[config.mk]
export PLATFORM = ihp-sg13g2
export DESIGN_NAME = oam_dma_ctrl
export DESIGN_NICKNAME = d
export VERILOG_FILES = /design/src/rtl/oam_dma_ctrl.sv
export SDC_FILE = /design/constraint.sdc
export NUM_CORES = 1
export LEC_CHECK = 0
export BUFFER_PORTS_ARGS = -buffer_cell sg13g2_buf_4
export CAP_MARGIN = 10
export CORE_MARGIN = 25
export CORE_UTILIZATION = 41
export CTS_CLUSTER_DIAMETER = 30
export DETAILED_ROUTE_END_ITERATION = 7
export PLACE_DENSITY = 0.69
export RECOVER_POWER = 100
export SKIP_CTS_REPAIR_TIMING = 1
export SLEW_MARGIN = 10
export SYNTH_ARGS = -nofsm -noshare
export SYNTH_HDL_FRONTEND = slang
export SYNTH_SLANG_ARGS = --single-unit
[constraint.sdc]
create_clock -name clk_i -period 1.6 [get_ports clk_i]
set_input_delay 0.48 -clock clk_i [delete_from_list [all_inputs] [get_ports clk_i]]
set_output_delay 0.48 -clock clk_i [all_outputs]
set_load 0.01 [all_outputs]
[src/rtl/oam_dma_ctrl.sv]
// OAM DMA sequencer: copies a 160-byte source page into OAM one byte per M-cycle
// and owns the memory address mux while the copy runs.
module oam_dma_ctrl #(
    parameter int unsigned XFER_LEN    = 160,
    parameter logic [15:0] DEST_BASE   = 16'hFE00,
    parameter logic [15:0] REG_ADDR    = 16'hFF46,
    parameter int unsigned START_DELAY = 1
) (
    input  logic        clk_i,
    input  logic        rst_i,
    input  logic [1:0]  t_cycle_i,
    input  logic [15:0] cpu_addr_i,
    input  logic [7:0]  cpu_wdata_i,
    input  logic        cpu_wr_i,
    input  logic [7:0]  mem_rdata_i,
    output logic [15:0] dma_addr_o,
    output logic [7:0]  dma_wdata_o,
    output logic        dma_rd_o,
    output logic        dma_wr_o,
    output logic        mem_ctrl_sel_o,
    output logic        dma_active_o,
    output logic        cpu_blocked_o,
    output logic [7:0]  reg_rdata_o
);

    // state   | meaning
    // S_IDLE  | no transfer, CPU owns the bus
    // S_START | waiting out START_DELAY complete M-cycles after a trigger
    // S_XFER  | copying: read at t0/t1, write at t2/t3
    typedef enum logic [1:0] {S_IDLE, S_START, S_XFER} state_t;

    state_t     state_q, state_d;
    logic [7:0] idx_q, idx_d;
    logic [7:0] src_hi_q, src_hi_d;
    logic [7:0] reg_q, reg_d;
    logic [7:0] wdata_q, wdata_d;
    logic       sel_q, sel_d;
    logic       armed_q, armed_d;
    logic [7:0] delay_q, delay_d;
    logic       trigger;
    logic       last_t;

    assign trigger = cpu_wr_i && (cpu_addr_i == REG_ADDR);
    assign last_t  = (t_cycle_i == 2'd3);

    always_ff @(posedge clk_i) begin
        if (rst_i) begin
            state_q  <= S_IDLE;
            idx_q    <= 8'h00;
            src_hi_q <= 8'h00;
            reg_q    <= 8'hFF;
            wdata_q  <= 8'h00;
            sel_q    <= 1'b0;
            armed_q  <= 1'b0;
            delay_q  <= 8'h00;
        end else begin
            state_q  <= state_d;
            idx_q    <= idx_d;
            src_hi_q <= src_hi_d;
            reg_q    <= reg_d;
            wdata_q  <= wdata_d;
            sel_q    <= sel_d;
            armed_q  <= armed_d;
            delay_q  <= delay_d;
        end
    end

    always_comb begin
        state_d  = state_q;
        idx_d    = idx_q;
        src_hi_d = src_hi_q;
        reg_d    = reg_q;
        wdata_d  = wdata_q;
        sel_d    = sel_q;
        armed_d  = armed_q;
        delay_d  = delay_q;
        case (state_q)
            S_START: begin
                // an M-cycle only counts if START already held at its t0
                if (t_cycle_i == 2'd0) armed_d = 1'b1;
                if (last_t && armed_q) begin
                    if (delay_q <= 8'd1) begin
                        state_d = S_XFER;
                        sel_d   = 1'b1;
                    end else begin
                        delay_d = delay_q - 8'd1;
                    end
                end
            end
            S_XFER: begin
                if (t_cycle_i == 2'd1) wdata_d = mem_rdata_i;
                if (last_t) begin
                    if (idx_q == 8'(XFER_LEN - 1)) begin
                        state_d = S_IDLE;
                        sel_d   = 1'b0;
                        idx_d   = 8'h00;
                    end else begin
                        idx_d = idx_q + 8'd1;
                    end
                end
            end
            default: ;
        endcase
        // a trigger overrides everything, including completion of the last byte
        if (trigger) begin
            reg_d    = cpu_wdata_i;
            src_hi_d = (cpu_wdata_i >= 8'hE0) ? (cpu_wdata_i - 8'h20) : cpu_wdata_i;
            state_d  = S_START;
            idx_d    = 8'h00;
            armed_d  = 1'b0;
            delay_d  = 8'(START_DELAY);
            sel_d    = sel_q;
        end
    end

    always_comb begin
        dma_rd_o   = 1'b0;
        dma_wr_o   = 1'b0;
        dma_addr_o = 16'h0000;
        if (state_q == S_XFER) begin
            if (!t_cycle_i[1]) begin
                dma_rd_o   = 1'b1;
                dma_addr_o = {src_hi_q, idx_q};
            end else begin
                dma_wr_o   = 1'b1;
                dma_addr_o = DEST_BASE + {8'h00, idx_q};
            end
        end
    end

    assign dma_wdata_o    = wdata_q;
    assign reg_rdata_o    = reg_q;
    assign mem_ctrl_sel_o = sel_q;
    assign dma_active_o   = (state_q != S_IDLE);
    assign cpu_blocked_o  = dma_active_o
                            && !(cpu_addr_i >= 16'hFF80 && cpu_addr_i <= 16'hFFFE)
                            && !trigger;

endmodule

Word-level counts from Yosys, hierarchy flattened
Cells that the tools add are included.
W data, S select, Z words.
- bits in registers: 44
- output and inout port bits: 37
- input port bits: 37
- bitwise operators: 2
- muxes and demuxes: 23
- order comparisons: 4
- $add $sub $neg: 4
- equality and inequality tests: 15
- reductions and logical operators: 22
- operators with widths (cell ; number):
    $mux W16 ; 2
    $eq A16 B16 Y1 const B ; 1
    $ge A16 B16 Y1 const B ; 1
    $le A16 B16 Y1 const B ; 1
    $mux W8 ; 2
    $mux W1 ; 13
    $ne A3 B3 Y1 const B ; 4
    $add A10 B9 Y11 const A ; 1
    $ne A2 B2 Y1 const B ; 5
    $reduce_and A5 Y1 ; 2
    $add A8 B1 Y8 const B ; 1
    $eq A8 B8 Y1 const B ; 1
    $ge A8 B8 Y1 const B ; 1
    $le A8 B1 Y1 const B ; 1
    $mux W2 ; 4
    $reduce_bool A2 Y1 ; 4
    $sub A8 B1 Y8 const B ; 1
    $sub A8 B6 Y8 const B ; 1
    $reduce_and A2 Y1 ; 3
    $reduce_and A3 Y1 ; 2
    $reduce_and A6 Y1 ; 1
    $logic_and A1 B1 Y1 ; 5
    $eq A2 B1 Y1 const B ; 2
    $eq A2 B2 Y1 const B ; 2
    other kinds (7) ; 9

Depth between registers and ports, before layout
Gate-level depths: netlist (run 1).
- depth after elaboration: 5
- mapped depth: 8
- mapped depth without buffers: 5

Worst setup path before layout (run 1)
No wires, ideal clock.
- kind: input to output
- start: in cpu_addr_i[7]
- end: out cpu_blocked_o
- data arrival time: 1.119 ns
- setup slack: 0.001 ns
- data required time: 1.120 ns
- cell stages on the path: 5
- cell sequence: nor4_2 -> nand3b_1 -> nor3_2 -> a21oi_1 -> and2_1
- word-level cells in the longest chain between the ends: 5
- elaborated cells between the ends (all ways): 9
- ends and longest elaborated chain (element ; RTL line ; text):
    start, declared ; 12 ; input logic [15:0] cpu_addr_i,
    $ge A16 B16 Y1 / $le A16 B16 Y1 (equally long branches) ; 136 ; && !(cpu_addr_i >= 16'hFF80 && cpu_addr_i <= 16'hFFFE)
    $logic_and A1 B1 Y1 ; 136 ;
    $logic_not A1 Y1 ; 136 ;
    $logic_and A1 B1 Y1 ; 136 ;
    $logic_and A1 B1 Y1 (*) ; 137 ; && !trigger;
    end, declared ; 22 ; output logic cpu_blocked_o,
Mark *: on every way between the ends. The rest lies on a longest branch, timed or not.

Final worst setup path (run 1)
Ends and elaborated chain as after synthesis.

==> reports/results.ini, run 1 <==
[grt]
overflow = 0
first_global_vias = 2018
grtUsageTotal = 0.0562
grt_max_degree = 9
antenna_found_initial = 0
grt_pass1_wl_um = 13500

[floorplan]
core_area_mm2 = 0.00930
rows = 25
tapCellCount = 0
die-height_um = 149
initial_core_util = 0.432
die_w_um = 149
io_pins = 74
dieArea_mm2 = 0.0222

[synthesis]
syn_area_mm2 = 0.00402
synthTopCellsByArea = dfrbpq_1 (54%), nand2_1 (9.2%), a21oi_1 (7.7%), nor2_1 (3.1%), xor2_1 (2.5%)
yosys.area.top_type = dfrbpq_1
synth_top_area_share = 0.536
synth-main-ff-cell = dfrbpq_1
yosys_warnings = 1
syn_area_per_cell_um2 = 16.3
synthDistinctLibCells = 31
ys_seq_area_frac = 0.536
syn-instance-count = 246
synth_seq_cells = 44

[setup_path]
max_stage_delay_ns = 0.14
startpoint = cpu_addr_i[7]
path_buf_inv = 2
crit_family = simple AND/OR/NAND/NOR gates
r2r-end = mem_ctrl_sel_o
cp.required_ns = 1.12
crit_top_cell = buf_4
crit_path_end = cpu_blocked_o
path_class = input port to output pin
rr_startpoint = state_q[0]
startpoint_type = input port
ff2ff_path_depth = 5
rrSetupSlack_ns = 0.38
crit_path_top_delay_cell = nand3b_1
end_kind = output pin
crit_chain = buf_4, nor4_2, nand3b_1, nor3_2, a21oi_2, and2_1, buf_4
cp_max_fo = 2
critPathArrivalTime_ns = 1.14
crit_cells = 7

[finish]
final_common_cell = buf_4
diodes = 0
nFillCells = 526
drive_gt1_frac = 0.211
post-route-cell-area_mm2 = 0.00548
final_cell_mix = buf_4 (66), nand2_1 (51), dfrbpq_1 (44), tiehi (44), a21oi_1 (33)
num-nets-final = 419
area_delta_synth_final_pct = 36.4

[sta]
timing.final.crit_share = 1.01
setup_violations = 1
report.final.hold_viol_count = 0
fmaxAchievable_mhz = 619
grt_setup_unrepaired = true
finClkSkew_ns = 0.00604
period_minus_slack_ns = 1.62
worst_slack_ns = -0.0153
worstMarginPinSlew_ns = 0.268
drv_fanout = 0
slew_headroom = 0.893
report.final.slew_viol_count = 0

[detailed_routing]
drt-vias-per-instance = 5.02
antenna_left = 0
drt-total-wl_um = 8730
wl_metal4_um = 111
wl_metal2_um = 5290
drc = 0
drtIter0Drc = 126
drtPass1Iterations = 4
wl_metal3_um = 3330
avgRoutedWirePerCell_um = 22.7
num_vias = 1928

[power_and_ir_drop]
p_per_area_mw_per_mm2 = 366
p_leak_nw = 264
ir_drop_uv = 3960
p_total_mw = 2.01

[clocking]
cts_max_path_buffers = 2
cts_tree = done
clock_sinks = 44
clock-root-buffer = buf_4
cts_max_level = 3
clkTransAtPathRegs_ns = 0.04
cts_buffers = 9
clk_latency_ns = 0.23

[placement]
place_congestion = 0.500
place_area_mm2 = 0.00542
portBuffers = 73
dpl.hpwl_um = 7140

[job]
maxCapViolations = 0

[outcome]
outcome = finished with violations
violations = setup timing

[min_path]
hold_path_class = flop to flop

## area by class of cell
class,instances,area [um2],share of cell area
clock buffers,9,131,0.0238
clock inverters,4,21.8,0.00397
inverters,13,70.8,0.0129
multi-input cells,177,1670,0.304
flip-flops and latches,44,2160,0.393
tie cells,44,319,0.0582
repair buffers,93,1120,0.204
## power by group
part           internal, mW  switching (mW)  total (mW)
Clock                 0.214           0.252       0.467
Sequential             1.45      0.00000187        1.45
Combinational        0.0494          0.0385      0.0880
Total                  1.72           0.291        2.01
## stage by stage
stage | hold slack (ns) | setup WS, ns | util | setup TNS [ns] | instances
finish | 0.285 | -0.0153 | 0.590 | -0.0153 | 384
global route | 0.298 | -0.0790 | 0.590 | -0.0790 | 384
CTS | 0.284 | -0.0896 | 0.600 | -1.03 | 382
detailed placement | 0.269 | -0.0161 | 0.583 | -0.0161 | 369
global placement | 0.267 | 0.0103 | 0.583 | 0 | 369
floorplan | 0.255 | 0.00107 | - | 0 | 289
## cell families (layout without fill, tap and decap cells)
group / Yosys count / count (layout) / synth area share
AND/OR/NAND/NOR: 120 / 120 / 0.264
multiplexers: 2 / 2 / 0.00903
buffers and inverters: 24 / 119 / 0.0501
other: 1 / 44 / 0.00181
XOR/XNOR: 10 / 10 / 0.0361
flip-flops: 44 / 44 / 0.536
AO/OA/AOI/OAI: 45 / 45 / 0.103
## worst min path at each step
| stage | startpoint | end | slack, ns | depth (start not counted) |
|---|---|---|---|---|
| floorplan | delay_q[7] | delay_q[7] | 0.25 | 2 |
| global placement | delay_q[7] | delay_q[7] | 0.27 | 2 |
| detailed placement | delay_q[7] | delay_q[7] | 0.27 | 2 |
| CTS | delay_q[7] | delay_q[7] | 0.28 | 2 |
| global route | delay_q[7] | delay_q[7] | 0.30 | 2 |
| finish | delay_q[7] | delay_q[7] | 0.29 | 2 |
## tightest hold or removal path, stage by stage, from the launching register on
cell	delay, ns
dfrbpq_1	0.18
inv_1	0.04
nor3_1	0.04
## state kept, by name (all words and copies together), names as in the netlist
| register | flops |
|---|---|
| armed_q | 1 |
| delay_q | 8 |
| state_q | 2 |
| idx_q | 8 |
| reg_rdata_o | 8 |
| src_hi_q | 8 |
| dma_wdata_o | 8 |
| mem_ctrl_sel_o | 1 |
## synth_stat cells (5+ instances only)
library cell / n
nand2_1: 51
dfrbpq_1: 44
a21oi_1: 34
nor2_1: 17
inv_1: 13
and2_1: 11
o21ai_1: 10
nand3_1: 8
xor2_1: 7
buf_1: 5
## per-layer routing
metal	vias to the layer above	part of all wire	global-route usage
Metal5	-	0	0
Metal4	0	0.013	0
Metal3	25	0.38	0.0784
Metal2	827	0.61	0.156
Metal1	1076	-	-
No activity file was read; power rests on OpenSTA's default activity.
==> inputs of run 2 (changes only) <==
--- a/config.mk
+++ b/config.mk
@@ -6,14 +6,14 @@
 export NUM_CORES = 1
 export LEC_CHECK = 0
 export BUFFER_PORTS_ARGS = -buffer_cell sg13g2_buf_4
-export CAP_MARGIN = 10
+export CAP_MARGIN = 20
 export CORE_MARGIN = 25
 export CORE_UTILIZATION = 41
 export CTS_CLUSTER_DIAMETER = 30
 export DETAILED_ROUTE_END_ITERATION = 7
 export PLACE_DENSITY = 0.69
 export RECOVER_POWER = 100
-export SKIP_CTS_REPAIR_TIMING = 1
+export SETUP_SLACK_MARGIN = 0.3
 export SLEW_MARGIN = 10
 export SYNTH_ARGS = -nofsm -noshare
 export SYNTH_HDL_FRONTEND = slang
==> run 2 against run 1 <==
  * The run still ends with setup timing unresolved
  * Clock power fell by 1%
  * Fmax shrank 1.7%
  * First-iteration DRC count fell by 10%
  * Cell area increased by 15%
  * Flip-flop and latch count unchanged
  * Combinational power up 15%
  * Sequential share of layout area down 5.0 points
  * Via count up 3.0%
  * Cell count is 3.9% higher
  * Register-to-register slack barely moved
==> reports/results.ini, run 2 (same netlist as run 1, synthesis figures left out) <==
[sta]
timing.final.crit_share = 1.03
setup_tns_ns = -0.0440
fmaxAchievable_mhz = 608
setup_violations = 1
worst_slack_ns = -0.0440
drv_fanout = 0
grt_setup_unrepaired = true
report.final.hold_viol_count = 0
finClkSkew_ns = 0.00582
report.final.slew_viol_count = 0
worstMarginPinSlew_ns = 0.298
slew_headroom = 0.881
period_minus_slack_ns = 1.64

[floorplan]
die_w_um = 149
die-height_um = 149
initial_core_util = 0.432
tapCellCount = 0
core_area_mm2 = 0.00930
dieArea_mm2 = 0.0222
rows = 25
io_pins = 74

[finish]
final_common_cell = buf_4
area_delta_synth_final_pct = 56.2
utilization = 0.675
diodes = 0
num-nets-final = 434
drive_gt1_frac = 0.346
final_cell_mix = buf_4 (47), dfrbpq_1 (44), tiehi (44)

[outcome]
violations = setup timing
outcome = finished with violations

[detailed_routing]
drt-vias-per-instance = 4.97
antenna_left = 0
drc = 0
drtIter0Drc = 113
drt-total-wl_um = 9580
num_vias = 1985
drtPass1Iterations = 4
avgRoutedWirePerCell_um = 24.0

[grt]
first_global_vias = 2088
grtUsageTotal = 0.0599
grt_pass1_wl_um = 14300
overflow = 0
grt_max_degree = 9
antenna_found_initial = 0

[power_and_ir_drop]
p_per_area_mw_per_mm2 = 321
p_leak_nw = 236
ir_drop_uv = 4120

[clocking]
clock-root-buffer = buf_4
cts_tree = done
clk_latency_ns = 0.23
clock_sinks = 44
cts_max_path_buffers = 2
cts_buffers = 9
cts_max_level = 3
clkTransAtPathRegs_ns = 0.05
hold_buffers = 0

[placement]
place_congestion = 0.509
portBuffers = 73
dpl.hpwl_um = 7150

[setup_path]
path_class = input port to output pin
cp_max_fo = 2
crit_chain = buf_16, nor4_2, nand3b_1, nor3_2, a21oi_1, and2_1, buf_4
crit_family = simple AND/OR/NAND/NOR gates
max_stage_delay_ns = 0.16
critPathArrivalTime_ns = 1.16
path_buf_inv = 2
crit_path_top_delay_cell = nand3b_1
end_kind = output pin
rr_startpoint = state_q[1]
ff2ff_path_depth = 6
startpoint_type = input port
cp.required_ns = 1.12
r2r-end = delay_q[6]
rrSetupSlack_ns = 0.38

[min_path]
hold_path_class = flop to flop
hp-start = delay_q[7]
worstHoldEndpoint = delay_q[7]
holdPathStages = 2

[job]
maxCapViolations = 0

run 2: routing by layer:
layer   up-vias  wire [um]  global-route usage  share of wire
Metal2      862       6070               0.169           0.63
Metal3       13       3470              0.0815           0.36
Metal5        -          0                   0              0
Metal1     1110          -                   -              -
Metal4        0         30                   0         0.0031
run 2: layout make-up:
| type | count | area [um2] |
|---|---|---|
| Fill cell | 464 | 3020 |
| Sequential cell | 44 | 2160 |
| Multi-Input combinational cell | 177 | 1870 |
| Timing Repair Buffer | 108 | 1710 |
| Tie cell | 44 | 319 |
| Clock buffer | 9 | 131 |
| Inverter | 13 | 72.6 |
| Clock inverter | 4 | 21.8 |
run 2: worst min-delay path, cell delays in order (launching register included):
cell,delay [ns]
dfrbpq_1,0.19
inv_1,0.04
nor3_2,0.03
run 2: worst max-delay path by stage:
stage,startpoint,to,slack [ns],depth (start not counted)
5_1_grt,cpu_addr_i[7],cpu_blocked_o,-0.10,7
3_3_place_gp,cpu_addr_i[15],cpu_blocked_o,0.009,7
4_1_cts,cpu_addr_i[7],cpu_blocked_o,-0.04,7
6_report,cpu_addr_i[7],cpu_blocked_o,-0.04,7
2_1_floorplan,cpu_addr_i[7],cpu_blocked_o,0.001,5
3_5_place_dp,cpu_addr_i[7],cpu_blocked_o,-0.05,7
run 2: metrics by stage:
stage	total power [mW]	setup slack (ns)	instance area, um2	std cells	hold slack, ns
3_3_place_gp	1.56	0.00926	5430	369	0.267
4_1_cts	2.03	-0.0377	6150	392	0.295
2_1_floorplan	1.50	0.00107	4330	289	0.255
5_1_grt	2.08	-0.105	6280	399	0.313
3_5_place_dp	1.56	-0.0469	5430	369	0.272
6_report	2.02	-0.0440	6280	399	0.288
run 2: report_power, final:
| group | internal [mW] | switching [mW] |
|---|---|---|
| Clock | 0.214 | 0.248 |
| Combinational | 0.0568 | 0.0439 |
| Sequential | 1.45 | 0.00000230 |
| Total | 1.72 | 0.292 |
run 2: timing repair:
item                       4_1_cts  5_1_grt
gates cloned                     0        0
pin swaps                       34        6
setup endpoints to repair       49       55
setup buffers                   10        7
resized for setup               78       19
==> inputs of run 3 (changes only) <==
--- a/config.mk
+++ b/config.mk
@@ -8,10 +8,10 @@
 export BUFFER_PORTS_ARGS = -buffer_cell sg13g2_buf_4
 export CAP_MARGIN = 20
 export CORE_MARGIN = 25
-export CORE_UTILIZATION = 41
+export CORE_UTILIZATION = 47
 export CTS_CLUSTER_DIAMETER = 30
 export DETAILED_ROUTE_END_ITERATION = 7
-export PLACE_DENSITY = 0.69
+export PLACE_DENSITY = 0.78
 export RECOVER_POWER = 100
 export SETUP_SLACK_MARGIN = 0.3
 export SLEW_MARGIN = 10
==> run 3 against run 2 <==
  * The run still ends with setup timing unresolved
  * First-iteration DRC count rose by 39%
  * Global-route usage rose by 0.91 points
  * Cell area fell by 0.12%
  * Register-to-register slack got worse by 0.14 ns
==> reports/results.ini, run 3 (same netlist as run 1, synthesis figures left out) <==
[power_and_ir_drop]
p_per_area_mw_per_mm2 = 323
p_leak_nw = 185
ir_drop_uv = 3300
p_total_mw = 2.03

[clocking]
clock_sinks = 44
cts_tree = done
clkTransAtPathRegs_ns = 0.05
cts_max_path_buffers = 2
cts_buffers = 9
cts_max_level = 3
clock-root-buffer = buf_4
clk_latency_ns = 0.23
hold_buffers = 0

[floorplan]
core_area_mm2 = 0.00832
rows = 24
die-height_um = 142
initial_core_util = 0.483
dieArea_mm2 = 0.0203
die_w_um = 142
tapCellCount = 0
io_pins = 74

[detailed_routing]
drt-vias-per-instance = 5.31
wl_metal3_um = 3360
drtIter0Drc = 157
drc = 0
wl_metal2_um = 6350
drt-total-wl_um = 9950
antenna_left = 0
num_vias = 2119
avgRoutedWirePerCell_um = 24.9
drtPass1Iterations = 4
wl_metal4_um = 246

[grt]
antenna_found_initial = 0
first_global_vias = 2121
grt_max_degree = 9
overflow = 0
grt_pass1_wl_um = 15000
grtUsageTotal = 0.0690

[finish]
nFillCells = 340
utilization = 0.754
final_cells = 399
drive_gt1_frac = 0.341
num-nets-final = 434
final_common_cell = buf_4
final_cell_mix = buf_4 (46), tiehi (44), dfrbpq_1 (43)
diodes = 0
area_delta_synth_final_pct = 56.0

[setup_path]
critPathArrivalTime_ns = 1.14
end_kind = output pin
cp.required_ns = 1.12
crit_path_top_delay_cell = nand3b_1
crit_cells = 7
max_stage_delay_ns = 0.15
crit_chain = buf_16, nor4_2, nand3b_1, nor3_2, a21oi_1, and2_1, buf_4
startpoint_type = input port
crit_family = simple AND/OR/NAND/NOR gates
path_buf_inv = 2
rrSetupSlack_ns = 0.24
path_class = input port to output pin
cp_max_fo = 2
ff2ff_path_depth = 9

[sta]
report.final.hold_viol_count = 0
period_minus_slack_ns = 1.62
report.final.slew_viol_count = 0
worstMarginPinSlew_ns = 0.321
finClkSkew_ns = 0.00667
setup_violations = 1
slew_headroom = 0.872
finalHoldWorstSlack_ns = 0.291
drv_fanout = 0
fmaxAchievable_mhz = 618
grt_setup_unrepaired = true
worst_slack_ns = -0.0188
timing.final.crit_share = 1.01

[outcome]
outcome = finished with violations
violations = setup timing

[placement]
place_congestion = 0.499
post-place-cells = 367
portBuffers = 73
dpl.hpwl_um = 7350

[job]
maxCapViolations = 0

[min_path]
hold_path_class = flop to flop
holdPathStages = 2

-- run 3: changes by cell type in the layout (fill, tap and decap cells not counted), moves of 2 or more --
cell | previous run | this run
and2_1 | 11 | 9
buf_1 | 28 | 26
and2_2 | 0 | 2
a21oi_1 | 10 | 13
buf_8 | 28 | 31
a21oi_2 | 25 | 22
-- run 3: cell type report --
type / instances / area (um2) / share of cell area
Clock inverter: 4 / 21.8 / 0.00347
Timing Repair Buffer: 108 / 1730 / 0.275
Multi-Input combinational cell: 177 / 1850 / 0.294
Tie cell: 44 / 319 / 0.0509
Clock buffer: 9 / 131 / 0.0208
Sequential cell: 44 / 2160 / 0.344
Inverter: 13 / 70.8 / 0.0113
-- run 3: path summary, 6_finish.rpt --
check	end	from
max	cpu_blocked_o	cpu_addr_i[7]
min	delay_q[7]	delay_q[7]
max reg2reg	dma_wdata_o[7]	state_q[1]
min reg2reg	delay_q[7]	delay_q[7]
-- run 3: stage by stage --
stage	TNS (ns)	setup slack (ns)	area, um2
6_report	-0.0188	-0.0188	6270
5_1_grt	-0.0865	-0.0865	6270
4_1_cts	-0.0254	-0.0254	6140
3_5_place_dp	-0.0420	-0.0344	5430
3_3_place_gp	0	0.0134	5430
2_1_floorplan	0	0.00107	4330
-- run 3: what timing repair did --
| action | CTS | global route |
|---|---|---|
| pin swaps | 28 | 7 |
| setup endpoints to repair | 29 | 53 |
| setup buffers | 11 | 8 |
| resized for setup | 71 | 25 |
-- run 3: worst min-delay path, cell delays in order, from the launching register on --
cell and delay, ns:
dfrbpq_1 0.18, inv_1 0.04, nor3_2 0.04
-- run 3: power by group --
| part | total [mW] | internal [mW] | switching, mW |
|---|---|---|---|
| Clock | 0.472 | 0.214 | 0.258 |
| Sequential | 1.45 | 1.45 | 0.00000225 |
| Combinational | 0.101 | 0.0567 | 0.0445 |
-- run 3: routing by layer --
layer	global-route usage	up-vias	share of wire
Metal1	-	1112	-
Metal3	0.0831	39	0.34
Metal2	0.209	968	0.64
Metal5	0	-	0
Metal4	0	0	0.025
